[src/rtl/approx_chk_pkg.sv]
// Shared types and the golden abs-diff helper for the approximate-circuit sweeper.
package approx_chk_pkg;

  typedef enum logic [1:0] {IDLE, DRIVE, DRAIN, DONE} state_t;

  // Wide enough for any practical operand; callers narrow the result to N_OUT bits.
  localparam int DIFF_W = 16;

  function automatic logic [DIFF_W-1:0] exact_abs_diff(input logic [DIFF_W-1:0] a,
                                                       input logic [DIFF_W-1:0] b);
    return (a > b) ? (a - b) : (b - a);
  endfunction

endpackage

[src/rtl/abs_diff_exact.sv]
// Combinational golden model: exact |a - b| of the two operand halves of a vector.
module abs_diff_exact
  import approx_chk_pkg::*;
#(
  parameter int N_IN  = 4,
  parameter int N_OUT = 2
) (
  input  logic [N_IN-1:0]  vec,
  output logic [N_OUT-1:0] exact
);

  assign exact = N_OUT'(exact_abs_diff(DIFF_W'(vec[N_IN/2-1:0]), DIFF_W'(vec[N_IN-1:N_IN/2])));

endmodule

[src/rtl/approx_err_sweeper.sv]
// Exhaustive error sweeper for an approximate abs-diff candidate.
// Optional per-vector trace outputs are built when ERR_TRACE_EN is defined.
module approx_err_sweeper
  import approx_chk_pkg::*;
#(
  parameter int N_IN    = 4,
  parameter int N_OUT   = 2,
  parameter int ET      = 1,
  parameter int DUT_LAT = 0
) (
  input  logic                  clk,
  input  logic                  rst,
  input  logic                  start,
  output logic [N_IN-1:0]       cand_in,
  input  logic [N_OUT-1:0]      cand_out,
  output logic                  busy,
  output logic                  done,
  output logic                  pass,
  output logic [N_OUT-1:0]      max_err,
  output logic [N_IN:0]         viol_cnt,
  output logic [N_IN+N_OUT-1:0] sum_err,
  output logic [N_IN-1:0]       first_viol_vec
`ifdef ERR_TRACE_EN
  ,
  output logic                  trace_valid,
  output logic [N_IN-1:0]       trace_vec,
  output logic [N_OUT-1:0]      trace_err
`endif
);

  localparam int SUM_W = N_IN + N_OUT;

  function automatic logic [N_OUT-1:0] abs_err(input logic [N_OUT-1:0] x,
                                               input logic [N_OUT-1:0] y);
    return (x > y) ? (x - y) : (y - x);
  endfunction

  state_t            state, state_nxt;
  logic              go;
  logic [N_IN:0]     cnt;
  logic              vld_p0;
  logic              vld_s;
  logic [N_IN-1:0]   tag_s;
  logic              last_s;
  logic [N_OUT-1:0]  exact_s;
  logic [N_OUT-1:0]  err_s;

  always_comb begin
    state_nxt = state;
    go        = 1'b0;
    unique case (state)
      IDLE:    if (start) begin go = 1'b1; state_nxt = DRIVE; end
      DRIVE:   if (cnt[N_IN]) state_nxt = last_s ? DONE : DRAIN;
      DRAIN:   if (last_s) state_nxt = DONE;
      DONE:    if (start) begin go = 1'b1; state_nxt = DRIVE; end
      default: state_nxt = IDLE;
    endcase
  end

  always_ff @(posedge clk) begin
    if (rst) state <= IDLE;
    else     state <= state_nxt;
  end

  // Stage p0: drive vector; cnt runs one ahead of cand_in and its MSB marks the end.
  always_ff @(posedge clk) begin
    if (rst) begin
      cnt     <= '0;
      cand_in <= '0;
      vld_p0  <= 1'b0;
    end else if (go) begin
      cnt     <= (N_IN+1)'(1);
      cand_in <= '0;
      vld_p0  <= 1'b1;
    end else if (state == DRIVE && !cnt[N_IN]) begin
      cnt     <= cnt + (N_IN+1)'(1);
      cand_in <= cnt[N_IN-1:0];
      vld_p0  <= 1'b1;
    end else begin
      vld_p0  <= 1'b0;
    end
  end

  // Tag delay line: aligns the vector tag with the candidate's latency.
  generate
    if (DUT_LAT == 0) begin : g_no_dl
      assign vld_s = vld_p0;
      assign tag_s = cand_in;
    end else begin : g_dl
      logic [DUT_LAT-1:0] vld_dl;
      logic [N_IN-1:0]    tag_dl [DUT_LAT];

      always_ff @(posedge clk) begin
        if (rst) begin
          vld_dl <= '0;
        end else begin
          vld_dl[0] <= vld_p0;
          for (int i = 1; i < DUT_LAT; i++) vld_dl[i] <= vld_dl[i-1];
        end
      end

      always_ff @(posedge clk) begin
        tag_dl[0] <= cand_in;
        for (int i = 1; i < DUT_LAT; i++) tag_dl[i] <= tag_dl[i-1];
      end

      assign vld_s = vld_dl[DUT_LAT-1];
      assign tag_s = tag_dl[DUT_LAT-1];
    end
  endgenerate

  assign last_s = vld_s && (tag_s == '1);

  abs_diff_exact #(.N_IN(N_IN), .N_OUT(N_OUT)) u_gold (
    .vec   (tag_s),
    .exact (exact_s)
  );

  assign err_s = abs_err(exact_s, cand_out);

  // Stage p1: accumulate statistics; a new sweep clears them on the start edge.
  always_ff @(posedge clk) begin
    if (rst || go) begin
      max_err        <= '0;
      viol_cnt       <= '0;
      sum_err        <= '0;
      first_viol_vec <= '0;
    end else if (vld_s) begin
      if (32'(err_s) > ET) begin
        if (viol_cnt == '0) first_viol_vec <= tag_s;
        viol_cnt <= viol_cnt + (N_IN+1)'(1);
      end
      if (err_s > max_err) max_err <= err_s;
      sum_err <= sum_err + SUM_W'(err_s);
    end
  end

  assign busy = (state == DRIVE) || (state == DRAIN);
  assign done = (state == DONE);
  assign pass = done && (viol_cnt == '0);

`ifdef ERR_TRACE_EN
  always_ff @(posedge clk) begin
    if (rst) trace_valid <= 1'b0;
    else     trace_valid <= vld_s;
  end

  always_ff @(posedge clk) begin
    trace_vec <= tag_s;
    trace_err <= err_s;
  end
`endif

endmodule

[config.mk]
export PLATFORM = ihp-sg13g2
export DESIGN_NAME = approx_err_sweeper
export DESIGN_NICKNAME = d
export VERILOG_FILES = /design/src/rtl/approx_chk_pkg.sv /design/src/rtl/abs_diff_exact.sv /design/src/rtl/approx_err_sweeper.sv
export SDC_FILE = /design/constraint.sdc
export NUM_CORES = 1
export LEC_CHECK = 0
export CORE_MARGIN = 20
export CORE_UTILIZATION = 40
export DETAILED_ROUTE_END_ITERATION = 8
export DONT_BUFFER_PORTS = 1
export GPL_ROUTABILITY_DRIVEN = 0
export SLEW_MARGIN = 30
export SYNTH_ARGS = -nofsm -noshare
export SYNTH_HDL_FRONTEND = slang
export SYNTH_HIERARCHICAL = 1
export SYNTH_SLANG_ARGS = --single-unit
export TNS_END_PERCENT = 5
[constraint.sdc]
create_clock -name clk -period 1.4 [get_ports clk]
set_clock_uncertainty 0.1 [all_clocks]
set_input_delay 0.21 -clock clk [delete_from_list [all_inputs] [get_ports clk]]
set_output_delay 0.21 -clock clk [all_outputs]
set_load 0.03 [all_outputs]
==> results of run 1 <==
==> power by group <==
group / total [W] / switching, W / internal [W]
Sequential: 0.00116 / 0.0000199 / 0.00114
Clock: 0.000438 / 0.000198 / 0.000241
Combinational: 0.000108 / 0.0000636 / 0.0000446
==> cell type report <==
| cell class | count | area, um2 | area share |
|---|---|---|---|
| clock buffer | 9 | 130.6 | 0.03826 |
| clock inverter | 3 | 16.33 | 0.004782 |
| inverter | 9 | 50.80 | 0.01488 |
| multi-input combinational | 125 | 1319 | 0.3863 |
| sequential | 29 | 1424 | 0.4171 |
| tie | 29 | 210.5 | 0.06164 |
| timing repair buffer | 28 | 263.1 | 0.07705 |
==> through the flow <==
step	total power, W	worst slack [ns]	hold slack, ns	setup TNS [ns]
5_1_grt	0.001777	-0.1022	0.01710	-0.8997
6_report	0.001708	-0.01625	0.03688	-0.03362
3_3_place_gp	0.001266	0.03842	0.1679	0
4_1_cts	0.001715	0.002720	0.03229	0
2_1_floorplan	0.001243	-0.005070	0.1627	-0.009014
3_5_place_dp	0.001269	-0.01784	0.1668	-0.06452
==> Yosys cell counts (all sizes together), types with 2 or more instances <==
cell,n
nand4,4
inv,9
and2,11
dfrbpq,29
mux2,8
xor2,8
nand3b,3
nor2b,7
nand2,15
a21o,2
buf,5
o21ai,9
nor2,17
nor3,2
nor4,2
a21oi,13
nand2b,7
a22oi,3
xnor2,6
nand3,5
==> what timing repair did <==
item	in CTS	in global routing
resized for setup	3	7
pin swaps	2	10
cloned	0	0
setup endpoints to repair	8	14
hold buffers	1	0
setup buffers	1	5
endpoints found under the hold margin	4	0
==> worst register-to-register path, delay by kind of cell, from the launching register on <==
family / cells / stage delay, ns
AO/OA/AOI/OAI: 3 / 0.34
flip-flops: 1 / 0.21
buffers and inverters: 2 / 0.20
multiplexers: 1 / 0.18
XOR/XNOR: 1 / 0.17
AND/OR/NAND/NOR: 1 / 0.11
==> logic make-up after synthesis <==
kind of cell	Yosys count	share of synthesized area
flip-flops	29	0.5049
other	1	0.002579
multiplexers	8	0.05158
AND/OR/NAND/NOR	75	0.2373
XOR/XNOR	14	0.07221
AO/OA/AOI/OAI	28	0.09668
buffers and inverters	14	0.03482
==> final timing paths <==
check | endpoint | cells past startpoint | start
worst max-delay path | sum_err[4]$_SDFFE_PP0P_ | 8 | cand_in[2]$_SDFFE_PP0P_
worst min-delay path | cnt[0]$_SDFFE_PP0P_ | 2 | start
worst max register to register | sum_err[4]$_SDFFE_PP0P_ | 8 | cand_in[2]$_SDFFE_PP0P_
worst min register to register | cand_in[2]$_SDFFE_PP0P_ | 2 | cnt[2]$_SDFFE_PP0P_
==> per-layer routing <==
metal | GRT usage | vias up
Metal2 | 0.1176 | 532
Metal1 | - | 689
Metal3 | 0.07494 | 22
Metal5 | 0 | -
Metal4 | 0 | 0
==> sequential cells by signal (all words and copies together), names as in the netlist <==
register / cells
state: 2
first_viol_vec: 4
cand_in: 4
cnt: 5
vld_p0: 1
max_err: 2
viol_cnt: 5
sum_err: 6
==> placed cells by master, fill, tap and decap left out, drive strengths merged <==
cell type and n:
mux2 8, nand3 5, dlygate4sd3 1, a21oi 13
dfrbpq 29, nor4 2, and4 1, nor2b 7
and2 11, nand4 4, xnor2 6, a21o 2
nand3b 3, nor3 2, o21ai 9, xor2 8
nor2 17, nand2b 7, buf 36, nand2 15
tiehi 29, inv 12, or2 1, a22oi 3
a221oi 1
==> out/qor.csv, run 1 <==
stage,metric,value,unit
setup_path,CP Class,reg -> reg,
cts,Root Driver,buf_4,
placement,placed cells,213,
setup_path,crit path max-delay cell type,dfrbpq_2,
cells_and_area,Area Growth Syn to Fin,21.34,%
logic_synthesis,Seq cells post-synth,29,
placement,number of buffers added on ports,0,
cts,CTS tree,done,
setup_path,"Cell Chain, Critical Path",buf_8 -> xor2_1 -> buf_1 -> nor2b_1 -> a22oi_1 -> a21o_1 -> o21ai_1 -> mux2_1,
sta,Worst Slack Setup Final,-0.01625,ns
die,Die H,123.9,um
die,Well Taps,0,
placement,placed instance area,3139,um2
sta,Worst slew margin,0.8560,
detailed_routing,per-cell routed wire length,21.26,um
worst_hold_path,hold crit path type,in -> reg,
die,FP Rows,21,
placement,detailed placement HPWL,3.817,mm
setup_path,CP Max Fanout,4,
die,Die ar.,15350,um2
cells_and_area,Post-Layout Cell Count,232,
setup_path,Setup crit start kind,flip-flop,
sta,crit share post-route,1.012,
logic_synthesis,register area share after synthesis,0.5049,
sta,max-fanout violation count,0,
sta,Hold Fails Final Rpt,0,
logic_synthesis,leading area contributor after synthesis,dfrbpq_1,
detailed_routing,Starting DRT DRC Count,74,
power_and_ir_drop,PwrDens,500.1,nW/um2
sta,fmax,706.1,MHz
logic_synthesis,Netlist cell types,28,
status,failing checks,setup timing,
power_and_ir_drop,Max VDD drop,3.399,mV
detailed_routing,via count,1243,
setup_path,crit path DAT,1.42,ns
cells_and_area,layout cell share with drive strength beyond 1,0.1034,
detailed_routing,DRT Metal2 WL,2.654,mm
logic_synthesis,YS warnings,4,
die,Die X,123.9,um
cts,CTS buffer count,9,
logic_synthesis,post-synth top area share,0.5049,
sta,Slew Limit Fails,0,
global_route,vias in the first global route,1207,
detailed_routing,DR top layer,Metal4,
cts,Worst-Skew Late Latency,0.22,ns
detailed_routing,first-pass iteration count of the detailed router,4,
setup_path,CP endpoint kind,flip-flop,
run,reported max-cap violation count,0,
power_and_ir_drop,leakage,212.4,nW
sta,RSZ-0062 raised after global routing,yes,
cells_and_area,Finished Core Util,0.5151,
logic_synthesis,synth top area cells,"dfrbpq_1 (50%), mux2_1 (5.2%), nor2_1 (4.4%)",
sta,Final min period,1.416,ns
detailed_routing,Metal4 Wirelength,90,um
cts,clk buf depth,2,
setup_path,Crit path required time,1.41,ns
global_route,largest net degree at the start of global routing,9,
cts,Clock Sinks,29,
cells_and_area,Ant. Diodes,0,
setup_path,r2r setup slk,-0.02,ns
global_route,first-pass GRT wire length,7.696,mm
sta,Slew @ Worst Pin,0.3611,ns
logic_synthesis,Syn Inst Count,169,
logic_synthesis,syn avg cell area,16.65,um2
detailed_routing,Metal3 WL post-DR,2.188,mm
detailed_routing,ratio of routed vias to standard cells,5.358,
logic_synthesis,mapped cell area,2814,um2
cells_and_area,Final Instance Area,3415,um2
status,status,finished with violations,
cts,htree depth,3,
die,Core Area,6630,um2
die,IO Pins,29,
die,Starting Density,0.4245,
logic_synthesis,Post-synth top flop,dfrbpq_1,
global_route,initial antenna violation count,0,
cells_and_area,nets,236,
cells_and_area,filler cell count,389,
cts,"CTS clk-pin slew, worst paths",0.04,ns
setup_path,Slowest Stage Delay on Critical Path,0.21,ns
setup_path,worst path bufs/invs,2,
sta,final setup vio count,3,
global_route,gr usage total,0.04680,
detailed_routing,drt drc,0,
detailed_routing,drt total wl,4.933,mm
global_route,grt ovf,0,
detailed_routing,Post-DRT Antenna Nets,0,
setup_path,CP top delay family,compound AO/OA/AOI/OAI gates,
Power figures use the tool's default switching activity.
==> inputs of run 2 (changes only) <==
- clock period: 1.4 -> 1.8 ns (I/O delays scaled with it)
==> run 2 against run 1 <==
The flow now finishes without violations. Global-route usage grew 0.079 points. Utilization decreased by 2.8 points. Sequential share of layout area rose by 2.3 points. Design area is 5.5% lower. Clock-buffer cell count is the same. Sequential cell count unchanged.
==> out/qor.csv, run 2 (synthesis results as in run 1) <==
stage,metric,value,unit
detailed_routing,Starting DRT DRC Count,42,
cells_and_area,Ant. Diodes,0,
cells_and_area,max FFs per register,6,
power_and_ir_drop,Max VDD drop,3.309,mV
die,Starting Density,0.4245,
placement,number of buffers added on ports,0,
cells_and_area,Area Growth Syn to Fin,14.70,%
global_route,gr usage total,0.04759,
sta,Slew Limit Fails,0,
detailed_routing,via count,1219,
cts,htree depth,3,
cts,Post-CTS Setup Bufs,0,
cells_and_area,register area,1421,um2
placement,Setup WS pre-CTS,0.3234,ns
cts,post-cts sizing count,0,
die,Core Area,6630,um2
detailed_routing,drt total wl,5.026,mm
power_and_ir_drop,leakage,220.8,nW
cells_and_area,multi-input logic area,1288,um2
status,status,"complete, no violations",
global_route,grt ovf,0,
cts,Worst-Skew Late Latency,0.22,ns
cts,CTS buffer count,9,
detailed_routing,Metal4 Wirelength,85,um
setup_path,CP endpoint kind,flip-flop,
sta,RSZ-0062 raised after global routing,no,
global_route,initial antenna violation count,0,
setup_path,Crit path required time,1.80,ns
sta,final setup vio count,0,
sta,Hold Fails Final Rpt,0,
die,FP Rows,21,
detailed_routing,per-cell routed wire length,23.16,um
die,Die H,123.9,um
sta,crit share post-route,0.8413,
die,Well Taps,0,
run,reported max-cap violation count,0,
cts,"CTS clk-pin slew, worst paths",0.04,ns
setup_path,Setup crit start kind,flip-flop,
cts,Root Driver,buf_4,
sta,Slew @ Worst Pin,0.3672,ns
cts,CTS tree,done,
detailed_routing,Metal3 WL post-DR,2.102,mm
sta,setup total negative slack,0,ns
worst_hold_path,hold path endpoint,vld_p0$_SDFF_PP0_,
detailed_routing,first-pass iteration count of the detailed router,4,
setup_path,Slowest Stage Delay on Critical Path,0.21,ns
detailed_routing,drt drc,0,
setup_path,reg2reg start,cand_in[2]$_SDFFE_PP0P_,
cells_and_area,"commonest non-fill, non-tap cells in the layout","dfrbpq_1 (29), tiehi (29), nor2_1 (17), nand2_1 (15), a21oi_1 (13)",
placement,detailed placement HPWL,3.979,mm
setup_path,Worst Reg-to-Reg Cells,10,
global_route,vias in the first global route,1242,
sta,Min Hold Slack,0.1076,ns
sta,Worst slew margin,0.8536,
die,Die X,123.9,um
placement,placed cells,203,
cells_and_area,Post-Layout Cell Count,217,
die,IO Pins,29,
power_and_ir_drop,PwrDens,410.1,nW/um2
global_route,first-pass GRT wire length,7.970,mm
cts,Clock Sinks,29,
cells_and_area,filler cell count,400,
setup_path,"Cell Chain, Critical Path",nand2b_1 -> nand3b_1 -> o21ai_1 -> nor2b_1 -> a22oi_1 -> buf_1 -> buf_1 -> xor2_1 -> nand4_1 -> nand2b_1,
cells_and_area,nets,221,
setup_path,crit path max-delay cell type,dfrbpq_1,
sta,Final min period,1.514,ns
cts,# hold bufs at CTS,1,
global_route,largest net degree at the start of global routing,9,
setup_path,CP Max Fanout,8,
detailed_routing,DR top layer,Metal4,
worst_hold_path,WHS Path Cells,2,
setup_path,CP Class,reg -> reg,
setup_path,r2r setup slk,0.29,ns
detailed_routing,ratio of routed vias to standard cells,5.618,
cells_and_area,top flop regs,"sum_err (6), cnt (5), viol_cnt (5)",
cells_and_area,Biggest register,sum_err,
setup_path,worst reg2reg endpoint,sum_err[1]$_SDFFE_PP0P_,
setup_path,crit path DAT,1.51,ns
sta,max-fanout violation count,0,
die,Die ar.,15350,um2
sta,Worst Slack Setup Final,0.2856,ns
cts,clk buf depth,2,
worst_hold_path,hold crit path type,in -> reg,
cells_and_area,layout cell share with drive strength beyond 1,0.05530,
worst_hold_path,hold wc startpoint,start,
detailed_routing,DRT Metal2 WL,2.838,mm
detailed_routing,Post-DRT Antenna Nets,0,
sta,fmax,660.3,MHz
[run 2: cell types whose count changed in the layout (fill, tap and decap cells not counted), sizes merged]
cell,change
buf,-16
dlygate4sd3,+1
[run 2: final cells by class]
| type | count | area share |
|---|---|---|
| clock inverter | 3 | 0.005059 |
| tie | 29 | 0.06521 |
| inverter | 9 | 0.01518 |
| clock buffer | 9 | 0.04047 |
| sequential | 29 | 0.4401 |
| timing repair buffer | 13 | 0.03485 |
| multi-input combinational | 125 | 0.3991 |
[run 2: metal layers]
metal   GRT usage  vias up
Metal4          0        0
Metal2     0.1237      539
Metal5          0        -
Metal1          -      660
Metal3    0.07311       20
[run 2: how the worst max path moves through the flow]
stage,startpoint,end,slack [ns],depth (start not counted)
2_1_floorplan,cand_in[2]$_SDFFE_PP0P_,first_viol_vec[0]$_SDFFE_PP0P_,0.37,8
3_3_place_gp,cand_in[0]$_SDFFE_PP0P_,sum_err[1]$_SDFFE_PP0P_,0.42,8
3_5_place_dp,cand_in[2]$_SDFFE_PP0P_,sum_err[1]$_SDFFE_PP0P_,0.32,10
4_1_cts,cand_in[2]$_SDFFE_PP0P_,viol_cnt[4]$_SDFFE_PP0P_,0.30,9
5_1_grt,cand_in[2]$_SDFFE_PP0P_,viol_cnt[4]$_SDFFE_PP0P_,0.11,9
6_report,cand_in[2]$_SDFFE_PP0P_,sum_err[1]$_SDFFE_PP0P_,0.29,10
[run 2: report_power, final]
group,internal [W],switching [W]
clock,0.000187,0.000160
combinational,0.0000268,0.0000465
sequential,0.000887,0.0000156
total,0.00110,0.000222
[run 2: critical path: cells and delay by family (launching register included)]
| kind | cells | cell delay [ns] |
|---|---|---|
| AND/OR/NAND/NOR | 5 | 0.54 |
| buffers and inverters | 2 | 0.26 |
| flip-flops | 1 | 0.21 |
| AO/OA/AOI/OAI | 2 | 0.17 |
| XOR/XNOR | 1 | 0.11 |
[run 2: metrics by stage]
stage | instance area, um2 | total power (W) | util
floorplan | 3017 | 0.0009666 | -
global placement | 3048 | 0.0009797 | 0.4598
detailed placement | 3048 | 0.0009821 | 0.4598
CTS | 3211 | 0.001332 | 0.4844
global route | 3228 | 0.001371 | 0.4869
finish | 3228 | 0.001324 | 0.4869
==> inputs of run 3 (changes only) <==
- ABC_AREA: not set -> 1
- clock period: 1.8 -> 1.47 ns (I/O delays scaled with it)
==> run 3 against run 2 <==
Hold slack got worse by 0.058 ns. Wire length is 12% lower. Die area fell by 0.96%. Critical path depth is 2 higher. Combinational power increased to 4.9 times the previous value. Synthesized cell count up 9.5%. Sequential share of layout area up 0.12 points. Register-to-register slack got worse by 0.16 ns. Total power increased by 54%. Utilization rose by 0.14 points. First-iteration DRC count grew 62%. Highest routed layer unchanged.
==> out/qor.csv, run 3 <==
stage,metric,value,unit
logic_synthesis,Syn Inst Count,185,
status,status,"complete, no violations",
global_route,first-pass GRT wire length,7.149,mm
global_route,grt ovf,0,
worst_hold_path,hold path endpoint,viol_cnt[2]$_SDFFE_PP0P_,
setup_path,CP Class,reg -> reg,
setup_path,Crit path required time,1.47,ns
setup_path,r2r setup slk,0.13,ns
logic_synthesis,YS warnings,4,
detailed_routing,per-cell routed wire length,18.63,um
die,Die X,123.3,um
placement,placed instance area,3054,um2
worst_hold_path,hold wc startpoint,rst,
logic_synthesis,register area share after synthesis,0.5121,
sta,max-fanout violation count,0,
setup_path,Slowest Stage Delay on Critical Path,0.23,ns
logic_synthesis,top-count cell post-synth,dfrbpq_1,
logic_synthesis,mapped cell area,2774,um2
cells_and_area,Area Growth Syn to Fin,16.02,%
cells_and_area,Ant. Diodes,0,
cts,clk buf depth,2,
setup_path,crit path DAT,1.35,ns
placement,number of buffers added on ports,0,
power_and_ir_drop,PwrDens,634.9,nW/um2
cells_and_area,top flop regs,"sum_err (6), cnt (5), viol_cnt (5)",
sta,RSZ-0062 raised after global routing,no,
die,IO Pins,29,
detailed_routing,via count,1203,
cts,Post-CTS Setup Bufs,0,
power_and_ir_drop,leakage,217.9,nW
detailed_routing,Metal4 Wirelength,15,um
global_route,gr usage total,0.04417,
cts,CTS buffer count,9,
global_route,vias in the first global route,1228,
cts,Worst-Skew Late Latency,0.22,ns
cells_and_area,Post-Layout Cell Count,237,
sta,setup total negative slack,0,ns
detailed_routing,drt total wl,4.416,mm
setup_path,reg2reg start,cand_in[0]$_SDFFE_PP0P_,
cells_and_area,layout cell share with drive strength beyond 1,0.2068,
sta,final setup vio count,0,
sta,Slew Limit Fails,0,
setup_path,CP endpoint kind,flip-flop,
logic_synthesis,Netlist cell types,26,
sta,crit share post-route,0.9134,
setup_path,"Cell Chain, Critical Path",inv_4 -> nand2_2 -> nand2_1 -> inv_2 -> nand2_2 -> and2_1 -> nor2_2 -> a21oi_2 -> nor3_2 -> and2_1 -> nor2_1 -> nor2_2,
setup_path,Worst Reg-to-Reg Cells,12,
detailed_routing,DRT Metal2 WL,2.221,mm
setup_path,worst reg2reg endpoint,sum_err[4]$_SDFFE_PP0P_,
detailed_routing,Metal3 WL post-DR,2.179,mm
cts,Clock Sinks,29,
logic_synthesis,leading area contributor after synthesis,dfrbpq_1,
logic_synthesis,post-synth top area share,0.5121,
die,Die ar.,15200,um2
die,Die H,123.3,um
die,FP Rows,21,
die,Well Taps,0,
sta,Final min period,1.343,ns
cts,Root Driver,buf_4,
cells_and_area,"commonest non-fill, non-tap cells in the layout","dfrbpq_1 (29), tiehi (29), inv_1 (25), nor2_1 (22), a21oi_1 (18)",
detailed_routing,first-pass iteration count of the detailed router,4,
sta,Slew @ Worst Pin,0.2802,ns
sta,Worst slew margin,0.8882,
cells_and_area,max FFs per register,6,
sta,fmax,744.8,MHz
cells_and_area,Biggest register,sum_err,
die,Core Area,6592,um2
placement,placed cells,224,
global_route,initial antenna violation count,0,
run,reported max-cap violation count,0,
detailed_routing,drt drc,0,
placement,detailed placement HPWL,3.534,mm
worst_hold_path,hold crit path type,in -> reg,
detailed_routing,ratio of routed vias to standard cells,5.076,
setup_path,Setup crit start kind,flip-flop,
logic_synthesis,Post-synth top cells,"dfrbpq_1 (29), inv_1 (22), nor2_1 (22)",
detailed_routing,Starting DRT DRC Count,68,
logic_synthesis,synth top area cells,"dfrbpq_1 (51%), a21oi_1 (5.9%), nor2_1 (5.8%)",
setup_path,crit path max-delay cell type,dfrbpq_1,
global_route,largest net degree at the start of global routing,9,
cts,"CTS clk-pin slew, worst paths",0.04,ns
logic_synthesis,syn avg cell area,15.00,um2
cells_and_area,nets,241,
die,Starting Density,0.4209,
detailed_routing,Post-DRT Antenna Nets,0,
logic_synthesis,Post-synth top flop,dfrbpq_1,
logic_synthesis,Seq cells post-synth,29,
setup_path,CP Max Fanout,5,
cells_and_area,Final Instance Area,3219,um2
sta,Hold Fails Final Rpt,0,
worst_hold_path,WHS Path Cells,3,
cts,htree depth,3,
cts,CTS tree,done,
power_and_ir_drop,Max VDD drop,6.734,mV
## run 3: critical path: cells and delay by family, from the launching register on
family,cells,cell delay (ns)
AOI/OAI and AO/OA,1,0.08
buffers and inverters,2,0.08
and+or+nand+nor,9,0.75
DFF,1,0.23
## run 3: area by class of cell
class / count / area, um2
Tie cell: 29 / 210.5
Sequential cell: 29 / 1421
Inverter: 32 / 196.0
Multi-Input combinational cell: 120 / 1123
Clock buffer: 9 / 130.6
Fill cell: 410 / 3373
Timing Repair Buffer: 15 / 121.6
Clock inverter: 3 / 16.33
## run 3: where the power goes
part | switching [W] | internal (W)
clock network | 0.000191 | 0.000229
logic | 0.000240 | 0.000116
registers | 0.0000803 | 0.00119
## run 3: worst max path at each step
stage / endpoint / cells after the start / start
3_5_place_dp: state[0]$_SDFFE_PP0P_ / 8 / cand_in[2]$_SDFFE_PP0P_
3_3_place_gp: state[0]$_SDFFE_PP0P_ / 8 / cand_in[2]$_SDFFE_PP0P_
6_report: sum_err[4]$_SDFFE_PP0P_ / 12 / cand_in[0]$_SDFFE_PP0P_
5_1_grt: first_viol_vec[2]$_SDFFE_PP0P_ / 8 / state[1]$_SDFFE_PP0P_
2_1_floorplan: sum_err[4]$_SDFFE_PP0P_ / 12 / cand_in[0]$_SDFFE_PP0P_
4_1_cts: state[0]$_SDFFE_PP0P_ / 8 / cand_in[2]$_SDFFE_PP0P_
## run 3: cell families after synthesis
kind of cell	count (synthesis)	synth area share
AND/OR/NAND/NOR	87	0.2910
buffers and inverters	35	0.08044
AO/OA/AOI/OAI	31	0.1033
flip-flops	29	0.5121
XOR/XNOR	2	0.01046
other	1	0.002616
## run 3: repair_timing
item / CTS / global route
endpoints found under the setup margin: 0 / 1
endpoints found under the hold margin: 4 / 0
hold buffers: 1 / 0
resized for setup: 0 / 1
## run 3: layer usage
metal,part of all wire,global-route usage
Metal2,0.50,0.09809
Metal3,0.49,0.08023
Metal4,0.0034,0
Metal5,0,0
## run 3: stage by stage
stage                 util  setup WS [ns]  hold WS, ns  power [W]
floorplan                -         0.1129       0.1732   0.001556
global placement    0.4633         0.1204       0.1760   0.001634
detailed placement  0.4633         0.1234       0.1772   0.001638
CTS                 0.4880         0.1096      0.04518   0.002065
global route        0.4883        0.01365      0.03424   0.002151
finish              0.4883         0.1274      0.04918   0.002043
